==> src/rtl/dds_chirp_pkg.sv <==
// dds_chirp_pkg: FSM state type and widened-compare width helper for the chirp sequencer.
package dds_chirp_pkg;
    typedef enum logic [1:0] {IDLE, RUN, DONE} state_t;
    function automatic int cmp_width(input int w);
        return w + 1;
    endfunction
endpackage

==> src/rtl/dds_chirp_step.sv <==
// dds_chirp_step: next-FTW adder and signed overshoot compare, one bit wider than the FTW so nothing wraps.
module dds_chirp_step
    import dds_chirp_pkg::*;
#(
    parameter int G_FTW_WIDTH = 24
) (
    input  logic [G_FTW_WIDTH-1:0] ftw,
    input  logic signed [G_FTW_WIDTH:0] step,
    input  logic [G_FTW_WIDTH-1:0] bound,
    output logic [G_FTW_WIDTH-1:0] next,
    output logic end_sweep
);
    localparam int CW = cmp_width(G_FTW_WIDTH);
    logic signed [CW-1:0] sum, bnd;
    assign sum = $signed({ftw[G_FTW_WIDTH-1], ftw}) + step;
    assign bnd = $signed({bound[G_FTW_WIDTH-1], bound});
    assign next = sum[G_FTW_WIDTH-1:0];
    assign end_sweep = (step == '0) || (!step[CW-1] && sum > bnd) || (step[CW-1] && sum < bnd);
endmodule

==> src/rtl/dds_chirp_ctrl.sv <==
// dds_chirp_ctrl: chirp FTW sequencer feeding a DDS valid/ready input.
// Define DDS_CHIRP_TRIANGLE_EN for up/down triangle sweeps instead of sawtooth.
module dds_chirp_ctrl
    import dds_chirp_pkg::*;
#(
    parameter int G_FTW_WIDTH = 24,
    parameter int G_DWELL_WIDTH = 16
) (
    input  logic clk,
    input  logic reset_n,
    input  logic enable,
    input  logic start,
    input  logic cont,
    input  logic [G_FTW_WIDTH-1:0] ftw_start,
    input  logic [G_FTW_WIDTH-1:0] ftw_stop,
    input  logic [G_FTW_WIDTH-1:0] ftw_step,
    input  logic [G_DWELL_WIDTH-1:0] dwell,
    output logic [G_FTW_WIDTH-1:0] dout,
    output logic dout_valid,
    input  logic dout_ready,
    output logic busy,
    output logic done
);
    localparam int W = G_FTW_WIDTH;
    state_t state_q, state_d;
    logic [W-1:0] ftw_q, ftw_d, start_q, start_d, stop_q, stop_d, step_q, step_d;
    logic [G_DWELL_WIDTH-1:0] dwell_q, dwell_d, cnt_q, cnt_d;
    logic cont_q, cont_d, dir_q, reverse, beat, last, end_sweep;
    logic signed [W:0] step_w, rev_w;
    logic [W-1:0] bound, next;
`ifdef DDS_CHIRP_TRIANGLE_EN
    logic dir_d;
    assign step_w = dir_q ? -$signed({step_q[W-1], step_q}) : $signed({step_q[W-1], step_q});
    assign bound = dir_q ? start_q : stop_q;
    // Reverse at the top vertex unless the first downward value already lies past ftw_start.
    assign reverse = !dir_q && step_q != '0 &&
        !(step_w[W] ? rev_w > $signed({start_q[W-1], start_q}) : rev_w < $signed({start_q[W-1], start_q}));
    always_comb begin
        dir_d = dir_q;
        if (state_q != RUN) dir_d = 1'b0;
        else if (beat && last && end_sweep) dir_d = reverse;
    end
    always_ff @(posedge clk or negedge reset_n)
        if (!reset_n) dir_q <= 1'b0;
        else dir_q <= dir_d;
`else
    assign dir_q = 1'b0;
    assign reverse = 1'b0;
    assign step_w = $signed({step_q[W-1], step_q});
    assign bound = stop_q;
`endif
    assign rev_w = $signed({ftw_q[W-1], ftw_q}) - step_w;
    dds_chirp_step #(.G_FTW_WIDTH(W)) u_step (
        .ftw(ftw_q), .step(step_w), .bound(bound), .next(next), .end_sweep(end_sweep)
    );
    assign dout = ftw_q;
    assign dout_valid = state_q == RUN;
    assign busy = state_q == RUN;
    assign done = state_q == DONE;
    assign beat = dout_valid && dout_ready;
    assign last = cnt_q == ((dwell_q == '0) ? '0 : dwell_q - 1'b1);
    always_comb begin
        state_d = state_q;
        ftw_d = ftw_q;
        start_d = start_q;
        stop_d = stop_q;
        step_d = step_q;
        dwell_d = dwell_q;
        cont_d = cont_q;
        cnt_d = cnt_q;
        case (state_q)
            IDLE: if (start) begin
                state_d = RUN;
                ftw_d = ftw_start;
                start_d = ftw_start;
                stop_d = ftw_stop;
                step_d = ftw_step;
                dwell_d = dwell;
                cont_d = cont;
                cnt_d = '0;
            end
            RUN: if (beat) begin
                cnt_d = last ? '0 : cnt_q + 1'b1;
                if (last) begin
                    if (!end_sweep) ftw_d = next;
                    else if (reverse) ftw_d = rev_w[W-1:0];
                    else if (cont_q) ftw_d = dir_q ? rev_w[W-1:0] : start_q;
                    else state_d = DONE;
                end
            end
            default: state_d = IDLE;
        endcase
        if (!enable) state_d = IDLE;
    end
    always_ff @(posedge clk or negedge reset_n) begin
        if (!reset_n) begin
            state_q <= IDLE;
            ftw_q <= '0;
            start_q <= '0;
            stop_q <= '0;
            step_q <= '0;
            dwell_q <= '0;
            cont_q <= 1'b0;
            cnt_q <= '0;
        end else begin
            state_q <= state_d;
            ftw_q <= ftw_d;
            start_q <= start_d;
            stop_q <= stop_d;
            step_q <= step_d;
            dwell_q <= dwell_d;
            cont_q <= cont_d;
            cnt_q <= cnt_d;
        end
    end
endmodule

==> config.mk <==
export PLATFORM = ihp-sg13g2
export DESIGN_NAME = dds_chirp_ctrl
export DESIGN_NICKNAME = d
export VERILOG_FILES = /design/src/rtl/dds_chirp_pkg.sv /design/src/rtl/dds_chirp_step.sv /design/src/rtl/dds_chirp_ctrl.sv
export SDC_FILE = /design/constraint.sdc
export NUM_CORES = 1
export LEC_CHECK = 0
export ABC_CLOCK_PERIOD_IN_PS = 4400
export BUFFER_PORTS_ARGS = -buffer_cell sg13g2_buf_2
export CORE_UTILIZATION = 40
export DETAILED_ROUTE_END_ITERATION = 8
export GPL_TIMING_DRIVEN = 0
export SLEW_MARGIN = 20
export SYNTH_ARGS = -nofsm -noshare
export SYNTH_HDL_FRONTEND = slang
export SYNTH_HIERARCHICAL = 1
export SYNTH_SLANG_ARGS = --single-unit
export TNS_END_PERCENT = 30
==> constraint.sdc <==
create_clock -name clk -period 4.4 [get_ports clk]
set_input_delay 0.44 -clock clk [delete_from_list [all_inputs] [get_ports clk]]
set_output_delay 0.44 -clock clk [all_outputs]
set_load 0.02 [all_outputs]
* Word level (Yosys, flattened, before mapping) *
Index checks and enable logic that the tools add are counted.

storage, ports and cells
  bits in registers = 131
  input bits = 94
  output and inout port bits = 27
  word-level logic and storage cells = 57

operators by class
  add/sub/neg operators = 3
  order comparisons = 2
  eq/ne operators = 12
  muxes and demuxes = 18
  reduce and logical (&&, ||, !) cells = 14

operator list
  operator               number
  $mux 24                5
  $mux 16                4
  $pmux 24 s2            1
  $pmux 16 s2            1
  $add 24x24->25         1
  $gt 25x24->1           1
  $logic_not 25->1       1
  $lt 25x24->1           1
  $add 16x1->16 const B  1
  $eq 16x16->1           1
  $logic_not 16->1       1
  $sub 16x1->16 const B  1
  $mux 2                 6
  $reduce_and 5->1       2
  $ne 3x2->1 const B     3
  $ne 3x3->1 const B     3
  $ne 2x1->1 const B     2
  $pmux 2 s2             1
  $logic_and 1x1->1      3
  $reduce_and 3->1       1
  $eq 2x1->1 const B     1
  $eq 2x2->1 const B     1
  $logic_not 2->1        1
  $logic_or 1x1->1       2
  4 further kinds        4

* Logic depth before layout (Yosys ltp) *
Gate-level depths: netlist (run 1).

  depth after elaboration = 10
  gate-level depth with buffers = 24

* Modules after synthesis *
Netlist (run 1), hierarchy kept.

modules (own cells, without submodules)
  module          times used  cells each  area each (µm²)
  dds_chirp_ctrl  1           617         12,390.4
  dds_chirp_step  1           521         5,315.9

* Worst setup path before layout (run 1) *
OpenSTA, ideal clock, no wires.

  path type = reg-to-reg
  from = register ftw_q[0], in the netlist dout[0]
  to = register ftw_q[13], in the netlist dout[13]
  setup time = 0.139 ns
  arrival = 3.181 ns
  required time = 4.261 ns
  slack = 1.080 ns
  stages on the path, launching flop included = 23
  clock period less this slack = 3.320 ns
  path through = dfrbpq_1 -> a21o_2 -> a21oi_1 -> o21ai_1 -> a221oi_1 -> o21ai_1 -> buf_8 -> a221oi_1 -> nor4_2 -> nor4_1 -> nor4_2 -> mux2_2 -> xnor2_1 -> a21oi_1 -> a221oi_1 -> a21oi_1 -> a21oi_1 -> buf_1 -> buf_1 -> buf_1 -> o21ai_1 -> nor2b_1 -> a221oi_1

on the way
  longest elaborated chain between the ends = 9

RTL lines
  element                 RTL line               source
  start, declared         dds_chirp_ctrl.sv:26   logic [W-1:0] ftw_q, ftw_d, start_q, start_d, stop_q, stop_d, step_q, step_d;
  start signal, assigned  dds_chirp_ctrl.sv:107  ftw_q <= ftw_d;
  $add 24x24->25 (*)      dds_chirp_step.sv:15   assign sum = $signed({ftw[G_FTW_WIDTH-1], ftw}) + step;
  $gt 25x24->1            dds_chirp_step.sv:18   assign end_sweep = (step == '0) || (!step[CW-1] && sum > bnd) || (step[CW-1] && sum < bnd);
  $logic_and 1x1->1       dds_chirp_step.sv:18
  $logic_or 1x1->1        dds_chirp_step.sv:18
  $logic_or 1x1->1 (*)    dds_chirp_step.sv:18
  net end_sweep           dds_chirp_ctrl.sv:28   logic cont_q, cont_d, dir_q, reverse, beat, last, end_sweep;
  $mux 24                 dds_chirp_ctrl.sv:85   if (!end_sweep) ftw_d = next;
  $mux 24                 dds_chirp_ctrl.sv:84   if (last) begin
  $mux 24                 dds_chirp_ctrl.sv:82   RUN: if (beat) begin
  $pmux 24 s2             dds_chirp_ctrl.sv:71   case (state_q)

Mark *: on every way through the listed nets, which the timed path passes. The rest lies on a longest branch. The select of a mux whose other input is x is not followed.
A chain may end at the register's enable or synchronous reset.

* Final worst setup path (run 1) *
  from = register ftw_q[8], in the netlist dout[8]
  to = register ftw_q[9], in the netlist dout[9]

The elaborated chain is that of the path after synthesis.

==> reports/summary.txt, run 1 <==
Clock Latency Late Sink -> 0.38 ns
First-pass GRT wire length -> 64600 um
Count of different cell masters after synthesis -> 39
Die Y -> 245 um
Final worst-path cycle share -> 0.921
Part of the Yosys area used for sequential elements -> 0.362
Final hold violation count -> 0
Tot Pwr -> 4880 uW
Cell accounting for the most synthesized area -> dfrbpq_1
CP max stage delay -> 0.22 ns
Metal2 Wirelength -> 22000 um
Pre-antenna DRT Iters -> 5
Achievable Freq -> 247 MHz
Worst Path Required -> 4.63 ns
Number of global-route vias before repair -> 9175
Worst-path clk slew -> 0.03 ns
Max Cap Viol -> 0
DP Worst Slack -> -0.0799 ns
Largest net degree at the start of global routing -> 17
Critical-path maximum fanout -> 8
Critical Setup Path Class -> reg2reg
Status -> finished, violations left
Final ANT Viol Nets -> 0
Clk_skew -> 0.00881 ns
Critical Path AT -> 4.28 ns
Maximum vdd drop -> 4.48 mV
Final Max Slew Viols -> 0
Startpoint types -> flip-flop
Share of cells above drive strength 1 -> 0.191
RSZ-0062 raised after global routing -> no
Largest cells by area after synthesis -> dfrbpq_1, mux2_1, xnor2_1
Vias/cell -> 6.66
Reg2reg start -> dout[8]
Total clock sinks -> 131
Wire length per cell -> 30.6 um
Number of synthesized register bits -> 131
Largest family of logic cells by synthesized area -> simple AND/OR/NAND/NOR gates
CORE AREA -> 43600 um2
Hold Path Origin -> dwell[11]
Finished Core Util -> 0.480
Syn Nets -> 1232
Die area -> 60200 um2
Pin slew with the least headroom to its limit -> 0.396 ns
Initial antenna violation count -> 0
H-tree Lvls -> 5
Mux share of post-synthesis cell area -> 0.0956
Area after DPL -> 19300 um2
DR WL Metal4 -> 1920 um
Initial core utilization -> 0.406
Drt drc -> 0
Syn avg cell area -> 15.6 um2
Worst rel slew slack -> 0.842
Compound-cell area share of the yosys netlist -> 0.130
Fin nets -> 1486
Well Taps -> 0
Max-fanout violation count -> 1
Prevailing post-synth register cell -> dfrbpq_1
Register Area -> 6420 um2
Critical path's slowest cell -> dfrbpq_1
# IOs -> 121
CP Capture Type -> flip-flop
Post-synth top area share -> 0.362
Maximum root-to-sink buffer count -> 3
XOR/XNOR share of the synthesized area -> 0.0730
Final worst path period need -> 4.05 ns
Die width -> 245 um
Input/output buffers -> 120
Num CTS Buffers -> 49
# rows -> 55
Placer's final routability congestion estimate -> 0.502
Failing checks -> max-fanout violations
Clock Tree Root -> buf_8
Overall routing resource usage -> 0.0923
ANT cells -> 0
Worst path most repeated cell -> buf_2
Metal3 WL -> 18700 um
Leak -> 1.54 uW
Setup Viol. Count Final -> 0
Yosys warns -> 4
CTS tree -> done
Simple-Gate Fraction of Synth Area -> 0.252
Setup WS post-layout -> 0.350 ns
Crit path from -> dout[8]
Area of the multi-input gates -> 9750 um2
Post-route cell area -> 20900 um2
Layout fillers -> 2610
Worst hold path type -> in2reg
Power Dens Cells -> 233 nW/um2
Grt total ovfl -> 0
Post-Synthesis Cells -> 1138
Via count -> 9284
Area delta synth->final -> 18.3%
Mapped Area -> 17700 um2
Initial DRC Count -> 650
Post-Route WL -> 42700 um
Hpwl dp -> 34000 um
stage by stage:
| stage | setup TNS (ns) | hold slack [ns] | std cells |
|---|---|---|---|
| 5_1_grt | 0 | 0.214 | 1393 |
| 6_report | 0 | 0.248 | 1393 |
| 4_1_cts | 0 | 0.219 | 1382 |
| 3_3_place_gp | 0 | 0.306 | 1258 |
| 2_1_floorplan | 0 | 0.291 | 1138 |
| 3_5_place_dp | -1.03 | 0.307 | 1327 |
sequential cells by signal, summed over array words and instances (netlist names):
register	count
step_q	24
cnt_q	16
state_q	2
start_q	24
cont_q	1
dout	24
bound	24
dwell_q	16
area by class of cell:
class	instances	area share
buffer	100	0.0559
inverter	67	0.0174
clock buffer	49	0.0718
sequential	131	0.306
clock inverter	3	0.000779
multi-input combinational	840	0.466
timing repair buffer	203	0.0822
kinds of logic (layout without fill, tap and decap cells):
logic type,count (synthesis),count (layout)
muxes,93,93
DFF,131,131
and+or+nand+nor,448,448
buffers and inverters,167,422
AOI/OAI and AO/OA,210,210
xor gates and xnor gates,89,89
repair_timing:
item | CTS | global route
setup buffers | 3 | 11
gates resized for setup | 0 | 6
endpoints found under the setup margin | 17 | 23
pin swaps | 2 | 7
hold buffers | 0 | 0
critical path, delay by kind of cell (launching register included):
kind	cells	cell delay (ns)
simple gates	7	0.99
flops	1	0.22
xor+xnor	1	0.14
compound gates	8	0.96
buf+inv	12	1.57
cells in the mapped netlist (all sizes together), types with 32 or more instances:
library cell    n
mux2           93
nand2          48
a21oi          48
nor4           37
inv            67
nor2           82
nor2b          37
xnor2          53
o21ai          76
xor2           36
buf           100
nand3b         32
a221oi         51
nor3           53
nand3          34
dfrbpq        131
report_power, final:
| group | internal (uW) | switching, uW |
|---|---|---|
| clock network | 1080 | 454 |
| registers | 1770 | 99.7 |
| logic | 667 | 804 |
| total | 3520 | 1360 |
cell usage in the layout, fill, tap and decap left out, types with 22 or more instances in the layout:
| cell | Yosys | routed |
|---|---|---|
| nor2_1 | 80 | 80 |
| nand4_1 | 24 | 24 |
| o21ai_1 | 76 | 76 |
| xor2_1 | 36 | 36 |
| buf_1 | 52 | 126 |
| nand3_1 | 34 | 34 |
| nor3_1 | 34 | 34 |
| inv_1 | 67 | 70 |
| buf_2 | 13 | 141 |
| a221oi_1 | 51 | 51 |
| a21o_1 | 22 | 22 |
| a21oi_1 | 45 | 45 |
| dfrbpq_1 | 131 | 131 |
| nand2_1 | 47 | 47 |
| or2_1 | 26 | 26 |
| buf_8 | 15 | 49 |
| xnor2_1 | 53 | 53 |
| mux2_1 | 90 | 90 |
| nand3b_1 | 32 | 32 |
| and2_1 | 22 | 22 |
| nor4_1 | 28 | 28 |
| nor2b_1 | 36 | 36 |
metal layers:
layer / global-route usage / part of all wire / vias to the layer above
Metal5: 0 / 0.00049 / -
Metal4: 0.00129 / 0.045 / 8
Metal3: 0.145 / 0.44 / 289
Metal2: 0.232 / 0.52 / 4330
Metal1: - / - / 4657
worst paths after layout:
path,end,slack [ns],cells after the start
setup / recovery,dout[9],0.35,28
hold / removal,dwell_q[11],0.25,3
setup reg to reg,dout[9],0.35,28
hold reg to reg,step_q[18],0.32,1
max in group asynchronous,step_q[4],3.14,5
min in group asynchronous,step_q[9],0.67,3
Note: power is estimated with default switching activity, not from simulation.
==> inputs of run 2 (changes only) <==
--- a/config.mk
+++ b/config.mk
@@ -7,7 +7,7 @@
 export LEC_CHECK = 0
 export ABC_CLOCK_PERIOD_IN_PS = 4400
 export BUFFER_PORTS_ARGS = -buffer_cell sg13g2_buf_2
-export CORE_UTILIZATION = 40
+export CORE_UTILIZATION = 34
 export DETAILED_ROUTE_END_ITERATION = 8
 export GPL_TIMING_DRIVEN = 0
 export SLEW_MARGIN = 20
==> run 2 against run 1 <==
Compared with the run above: the run still ends with max-fanout violations unresolved; wire length up 4.3%; cell area up 0.27%; global-route usage down 0.93 points; sequential cell count unchanged; final cell count up 0.36%; sequential share of layout area down 0.082 points; core utilization down 7.3 points; register-to-register slack about the same; worst setup slack worse by 0.014 ns; largest cell class unchanged; highest routed layer unchanged.
==> reports/summary.txt, run 2 (synthesis gave the netlist of run 1 again) <==
Critical-path maximum fanout -> 8 (unchanged)
Initial DRC Count -> 725 (+12%)
Critical Setup Path Class -> reg2reg
Clock Latency Late Sink -> 0.37 ns (about the same)
H-tree Lvls -> 5 (unchanged)
Most common cell after layout, fill and taps aside -> buf_2
# rows -> 60 (+9.1%)
CTS tree -> done
Clock Tree Root -> buf_8
Die Y -> 263 um (+7.3%)
RSZ-0062 raised after global routing -> no
Max-fanout violation count -> 1 (unchanged)
Startpoint types -> flip-flop
Hold buffers post-CTS -> 0 (unchanged)
Wire length per cell -> 31.8 um (+3.9%)
Final ANT Viol Nets -> 0 (unchanged)
Input/output buffers -> 120 (unchanged)
Final Max Slew Viols -> 0 (unchanged)
Clk_skew -> 0.00747 ns (-0.00134 ns)
Setup Viol. Count Final -> 0 (unchanged)
Die width -> 263 um (+7.3%)
Via count -> 9337 (+0.57%)
Placer's final routability congestion estimate -> 0.503 (+0.22%)
Worst-path clk slew -> 0.03 ns (about the same)
Tot Pwr -> 4910 uW (+0.73%)
First-pass GRT wire length -> 66000 um (+2.1%)
Crit path from -> step_q[0]
Pre-antenna DRT Iters -> 5 (unchanged)
Highest-count cells in the layout ignoring fill and taps -> buf_2, dfrbpq_1, buf_1, mux2_1, nor2_1
Largest net degree at the start of global routing -> 17 (unchanged)
Maximum vdd drop -> 10.4 mV (+130%)
Num CTS Buffers -> 49 (unchanged)
ANT cells -> 0 (unchanged)
Power Dens Cells -> 234 nW/um2 (+0.46%)
Leak -> 2.04 uW (+32%)
Die area -> 69300 um2 (+15%)
Max Cap Viol -> 0 (unchanged)
Number of global-route vias before repair -> 9168 (-0.076%)
Fin nets -> 1491 (+0.34%)
R2R cell count -> 29 (+3.6%)
Share of cells above drive strength 1 -> 0.192 (+0.00146)
Pin slew with the least headroom to its limit -> 0.360 ns (-0.0360 ns)
Setup TNS -> 0 ns (unchanged)
Maximum root-to-sink buffer count -> 3 (unchanged)
Worst Path Required -> 4.62 ns (about the same)
Worst hold path type -> in2reg
Post-Route WL -> 44500 um (+4.3%)
Drt drc -> 0 (unchanged)
Worst rel slew slack -> 0.857 (+0.0144)
Critical Path AT -> 4.28 ns (about the same)
Area delta synth->final -> 18.6%
Final worst path period need -> 4.06 ns (+0.0136 ns)
Initial core utilization -> 0.343 (-0.0629)
Initial antenna violation count -> 0 (unchanged)
Achievable Freq -> 246 MHz (-0.34%)
Failing checks -> max-fanout violations
Hold Path Origin -> dwell[11]
Well Taps -> 0 (unchanged)
CP max stage delay -> 0.25 ns (+0.03 ns)
Final worst-path cycle share -> 0.924 (+0.00310)
CP Capture Type -> flip-flop
CORE AREA -> 51600 um2 (+18%)
Status -> finished, violations left
Final hold violation count -> 0 (unchanged)
Critical path's slowest cell -> dfrbpq_1
Overall routing resource usage -> 0.0830 (-0.00926)
Total clock sinks -> 131 (unchanged)
Reg2reg start -> step_q[0]
Worst Hold Depth -> 3 (unchanged)
Hpwl dp -> 35600 um (+4.7%)
Grt total ovfl -> 0 (unchanged)
Vias/cell -> 6.68 (+0.21%)
# IOs -> 121 (unchanged)
[run 2: cell types whose count changed in the layout (fill, tap and decap cells not counted), sizes merged]
cell	before	now
buf	352	357
[run 2: through the flow]
step            util  area, um2  hold slack [ns]  instances  setup WS (ns)
2_1_floorplan      -      17700            0.291       1138           1.08
3_3_place_gp   0.364      18800            0.300       1258          0.274
3_5_place_dp   0.374      19300            0.308       1328         -0.177
4_1_cts        0.404      20800            0.218       1383         0.0147
5_1_grt        0.407      21000            0.214       1398         0.0230
6_report       0.407      21000            0.243       1398          0.336
[run 2: layout make-up]
| cell class | count | area [um2] |
|---|---|---|
| buffer | 100 | 1170 |
| clock inverter | 3 | 16.3 |
| multi-input combinational | 840 | 9780 |
| fill | 3230 | 30600 |
| clock buffer | 49 | 1500 |
| timing repair buffer | 208 | 1760 |
| sequential | 131 | 6420 |
| inverter | 67 | 365 |
[run 2: worst paths after layout]
kind	end	slack, ns
worst max register to register	dout[6]	0.34
worst min-delay path	dwell_q[11]	0.24
max in group asynchronous	dwell_q[5]	3.32
worst max-delay path	dout[6]	0.34
worst min register to register	start_q[4]	0.31
min in group asynchronous	step_q[13]	0.50
[run 2: critical path, delay by kind of cell (launching register included)]
kind                      cells  cell delay (ns)
AOI/OAI and AO/OA            11             1.27
xor gates and xnor gates      1             0.18
buffers and inverters        12             1.49
and+or+nand+nor               5             0.71
DFF                           1             0.25
[run 2: timing repair]
| item | 4_1_cts | 5_1_grt |
|---|---|---|
| pin swaps | 3 | 12 |
| endpoints found under the hold margin | 0 | 0 |
| setup buffers | 3 | 15 |
| setup endpoints to repair | 18 | 23 |
| gates resized for setup | 0 | 11 |
[run 2: per-layer routing]
layer   wire, um  GRT usage
Metal5        57          0
Metal4      1810    0.00162
Metal3     19800      0.134
Metal2     22800      0.203
[run 2: report_power, final]
group          internal, uW  switching, uW  total (uW)
logic                   674            824        1500
registers              1770            100        1870
clock network          1080            463        1540
==> inputs of run 3 (changes only) <==
--- a/config.mk
+++ b/config.mk
@@ -7,6 +7,7 @@
 export LEC_CHECK = 0
 export ABC_CLOCK_PERIOD_IN_PS = 4400
 export BUFFER_PORTS_ARGS = -buffer_cell sg13g2_buf_2
+export CORE_MARGIN = 20
 export CORE_UTILIZATION = 34
 export DETAILED_ROUTE_END_ITERATION = 8
 export GPL_TIMING_DRIVEN = 0
==> run 3 against run 2 <==
Compared with the run above: the run still ends with max-fanout violations unresolved; sequential cell count did not move; global-route usage shrank 0.30 points; register-to-register slack got worse by 0.07 ns; final cell count shrank 0.29%; clock power about the same; combinational power is essentially flat; cell area down 0.26%; worst setup slack got worse by 0.069 ns; critical path depth shrank 3; sequential share of layout area up 0.079 points; critical path type unchanged; critical endpoint is now dout[5].
==> reports/summary.txt, run 3 (synthesis gave the netlist of run 1 again) <==
Largest net degree at the start of global routing -> 17 (unchanged)
Area delta synth->final -> 18.3%
ANT cells -> 0 (unchanged)
CORE AREA -> 50800 um2 (-1.5%)
Via count -> 9318 (-0.20%)
Worst rel slew slack -> 0.848 (-0.00855)
Die area -> 71900 um2 (+3.8%)
# IOs -> 121 (unchanged)
Tot Pwr -> 4900 uW (-0.30%)
Worst-path clk slew -> 0.03 ns (about the same)
Clock Latency Late Sink -> 0.37 ns (about the same)
Failing checks -> max-fanout violations
CTS tree -> done
DR WL Metal4 -> 1930 um (+6.9%)
Clock Tree Root -> buf_8
Metal2 Wirelength -> 22500 um (-1.4%)
Vias/cell -> 6.68 (about the same)
Final Max Slew Viols -> 0 (unchanged)
Maximum vdd drop -> 7.21 mV (-31%)
Setup Viol. Count Final -> 0 (unchanged)
Fin nets -> 1487 (-0.27%)
Highest-count cells in the layout ignoring fill and taps -> buf_2, dfrbpq_1, buf_1, mux2_1, nor2_1
Final ANT Viol Nets -> 0 (unchanged)
Max Cap Viol -> 0 (unchanged)
Achievable Freq -> 242 MHz (-1.7%)
Die width -> 268 um (+1.9%)
Critical path's slowest cell -> nor4_1
Overall routing resource usage -> 0.0800 (-0.00300)
Buffer and inverter count on the worst path -> 9 (-3)
Metal3 WL -> 19900 um (+0.58%)
Finished Core Util -> 0.412 (+0.00496)
Maximum root-to-sink buffer count -> 3 (unchanged)
First-pass GRT wire length -> 66200 um (+0.41%)
Worst Path Required -> 4.62 ns (about the same)
Final hold violation count -> 0 (unchanged)
Wire length per cell -> 31.8 um (about the same)
Worst hold path type -> in2reg
# rows -> 59 (-1.7%)
Number of global-route vias before repair -> 9057 (-1.2%)
Post-route cell area -> 21000 um2 (-0.26%)
Initial core utilization -> 0.348 (+0.00508)
Area after DPL -> 19300 um2 (unchanged)
Hold_ws -> 0.237 ns (-0.00571 ns)
Critical-path maximum fanout -> 8 (unchanged)
Well Taps -> 0 (unchanged)
CP top delay family -> compound AO/OA/AOI/OAI gates
Share of cells above drive strength 1 -> 0.192 (-0.000883)
CP Capture Type -> flip-flop
Total clock sinks -> 131 (unchanged)
Startpoint types -> flip-flop
Final worst path period need -> 4.13 ns (+0.0695 ns)
Pre-antenna DRT Iters -> 5 (unchanged)
Drt drc -> 0 (unchanged)
Final worst-path cycle share -> 0.939 (+0.0158)
Post-Route WL -> 44400 um (-0.32%)
H-tree Lvls -> 5 (unchanged)
Most common cell after layout, fill and taps aside -> buf_2
Pin slew with the least headroom to its limit -> 0.381 ns (+0.0214 ns)
Critical Setup Path Class -> reg2reg
Hpwl dp -> 35600 um (about the same)
Placer's final routability congestion estimate -> 0.520 (+3.4%)
Max-fanout violation count -> 1 (unchanged)
Num CTS Buffers -> 49 (unchanged)
Initial DRC Count -> 609 (-16%)
Grt total ovfl -> 0 (unchanged)
Input/output buffers -> 120 (unchanged)
Status -> finished, violations left
CP max stage delay -> 0.28 ns (+0.03 ns)
Leak -> 2.00 uW (-1.9%)
Hold buffers post-CTS -> 0 (unchanged)
Worst path most repeated cell -> buf_1
Power Dens Cells -> 234 nW/um2 (about the same)
Initial antenna violation count -> 0 (unchanged)
Critical Path AT -> 4.35 ns (+0.07 ns)
Die Y -> 268 um (+1.9%)
Clk_skew -> 0.00959 ns (+0.00212 ns)
-- run 3: cell types whose count changed in the layout (fill, tap and decap cells not counted), sizes merged --
cell	before	now
buf	357	353
-- run 3: worst paths after layout --
check / startpoint / endpoint / slack [ns] / depth (start not counted)
worst max-delay path: step_q[0] / dout[5] / 0.27 / 26
worst min-delay path: dwell[11] / dwell_q[11] / 0.24 / 3
worst max register to register: step_q[0] / dout[5] / 0.27 / 26
worst min register to register: dout[2] / dout[2] / 0.31 / 2
max in group asynchronous: reset_n / step_q[2] / 2.95 / 6
min in group asynchronous: reset_n / start_q[20] / 0.43 / 2
-- run 3: timing repair --
item | in CTS | in global routing
endpoints found under the setup margin | 17 | 24
pin swaps | 2 | 8
gates resized for setup | 0 | 8
setup buffers | 3 | 11
-- run 3: where the power goes --
part	switching [uW]	internal (uW)
registers	102	1770
clock network	464	1080
logic	808	671
-- run 3: cell type report --
type | count | area [um2]
clock inverter | 3 | 16.3
fill | 3141 | 29900
clock buffer | 49 | 1500
inverter | 67 | 365
buffer | 100 | 1170
multi-input combinational | 840 | 9760
sequential | 131 | 6420
timing repair buffer | 204 | 1720
-- run 3: per-stage QoR --
stage / cells / setup WS (ns) / setup TNS, ns
after global placement: 1258 / 0.300 / 0
after detailed placement: 1328 / -0.103 / -1.30
after CTS: 1383 / 0.00672 / 0
final: 1394 / 0.266 / 0
after global routing: 1394 / -0.0531 / -0.324
after floorplan: 1138 / 1.08 / 0
-- run 3: per-layer routing --
| layer | vias up | track usage | part of all wire |
|---|---|---|---|
| Metal3 | 307 | 0.129 | 0.45 |
| Metal5 | - | 0 | 0 |
| Metal4 | 0 | 0.000656 | 0.043 |
| Metal1 | 4650 | - | - |
| Metal2 | 4361 | 0.198 | 0.51 |
-- run 3: worst min-delay path, cell delays in order --
cell	delay [ns]
buf_2	0.06
nand2_1	0.03
o21ai_1	0.05
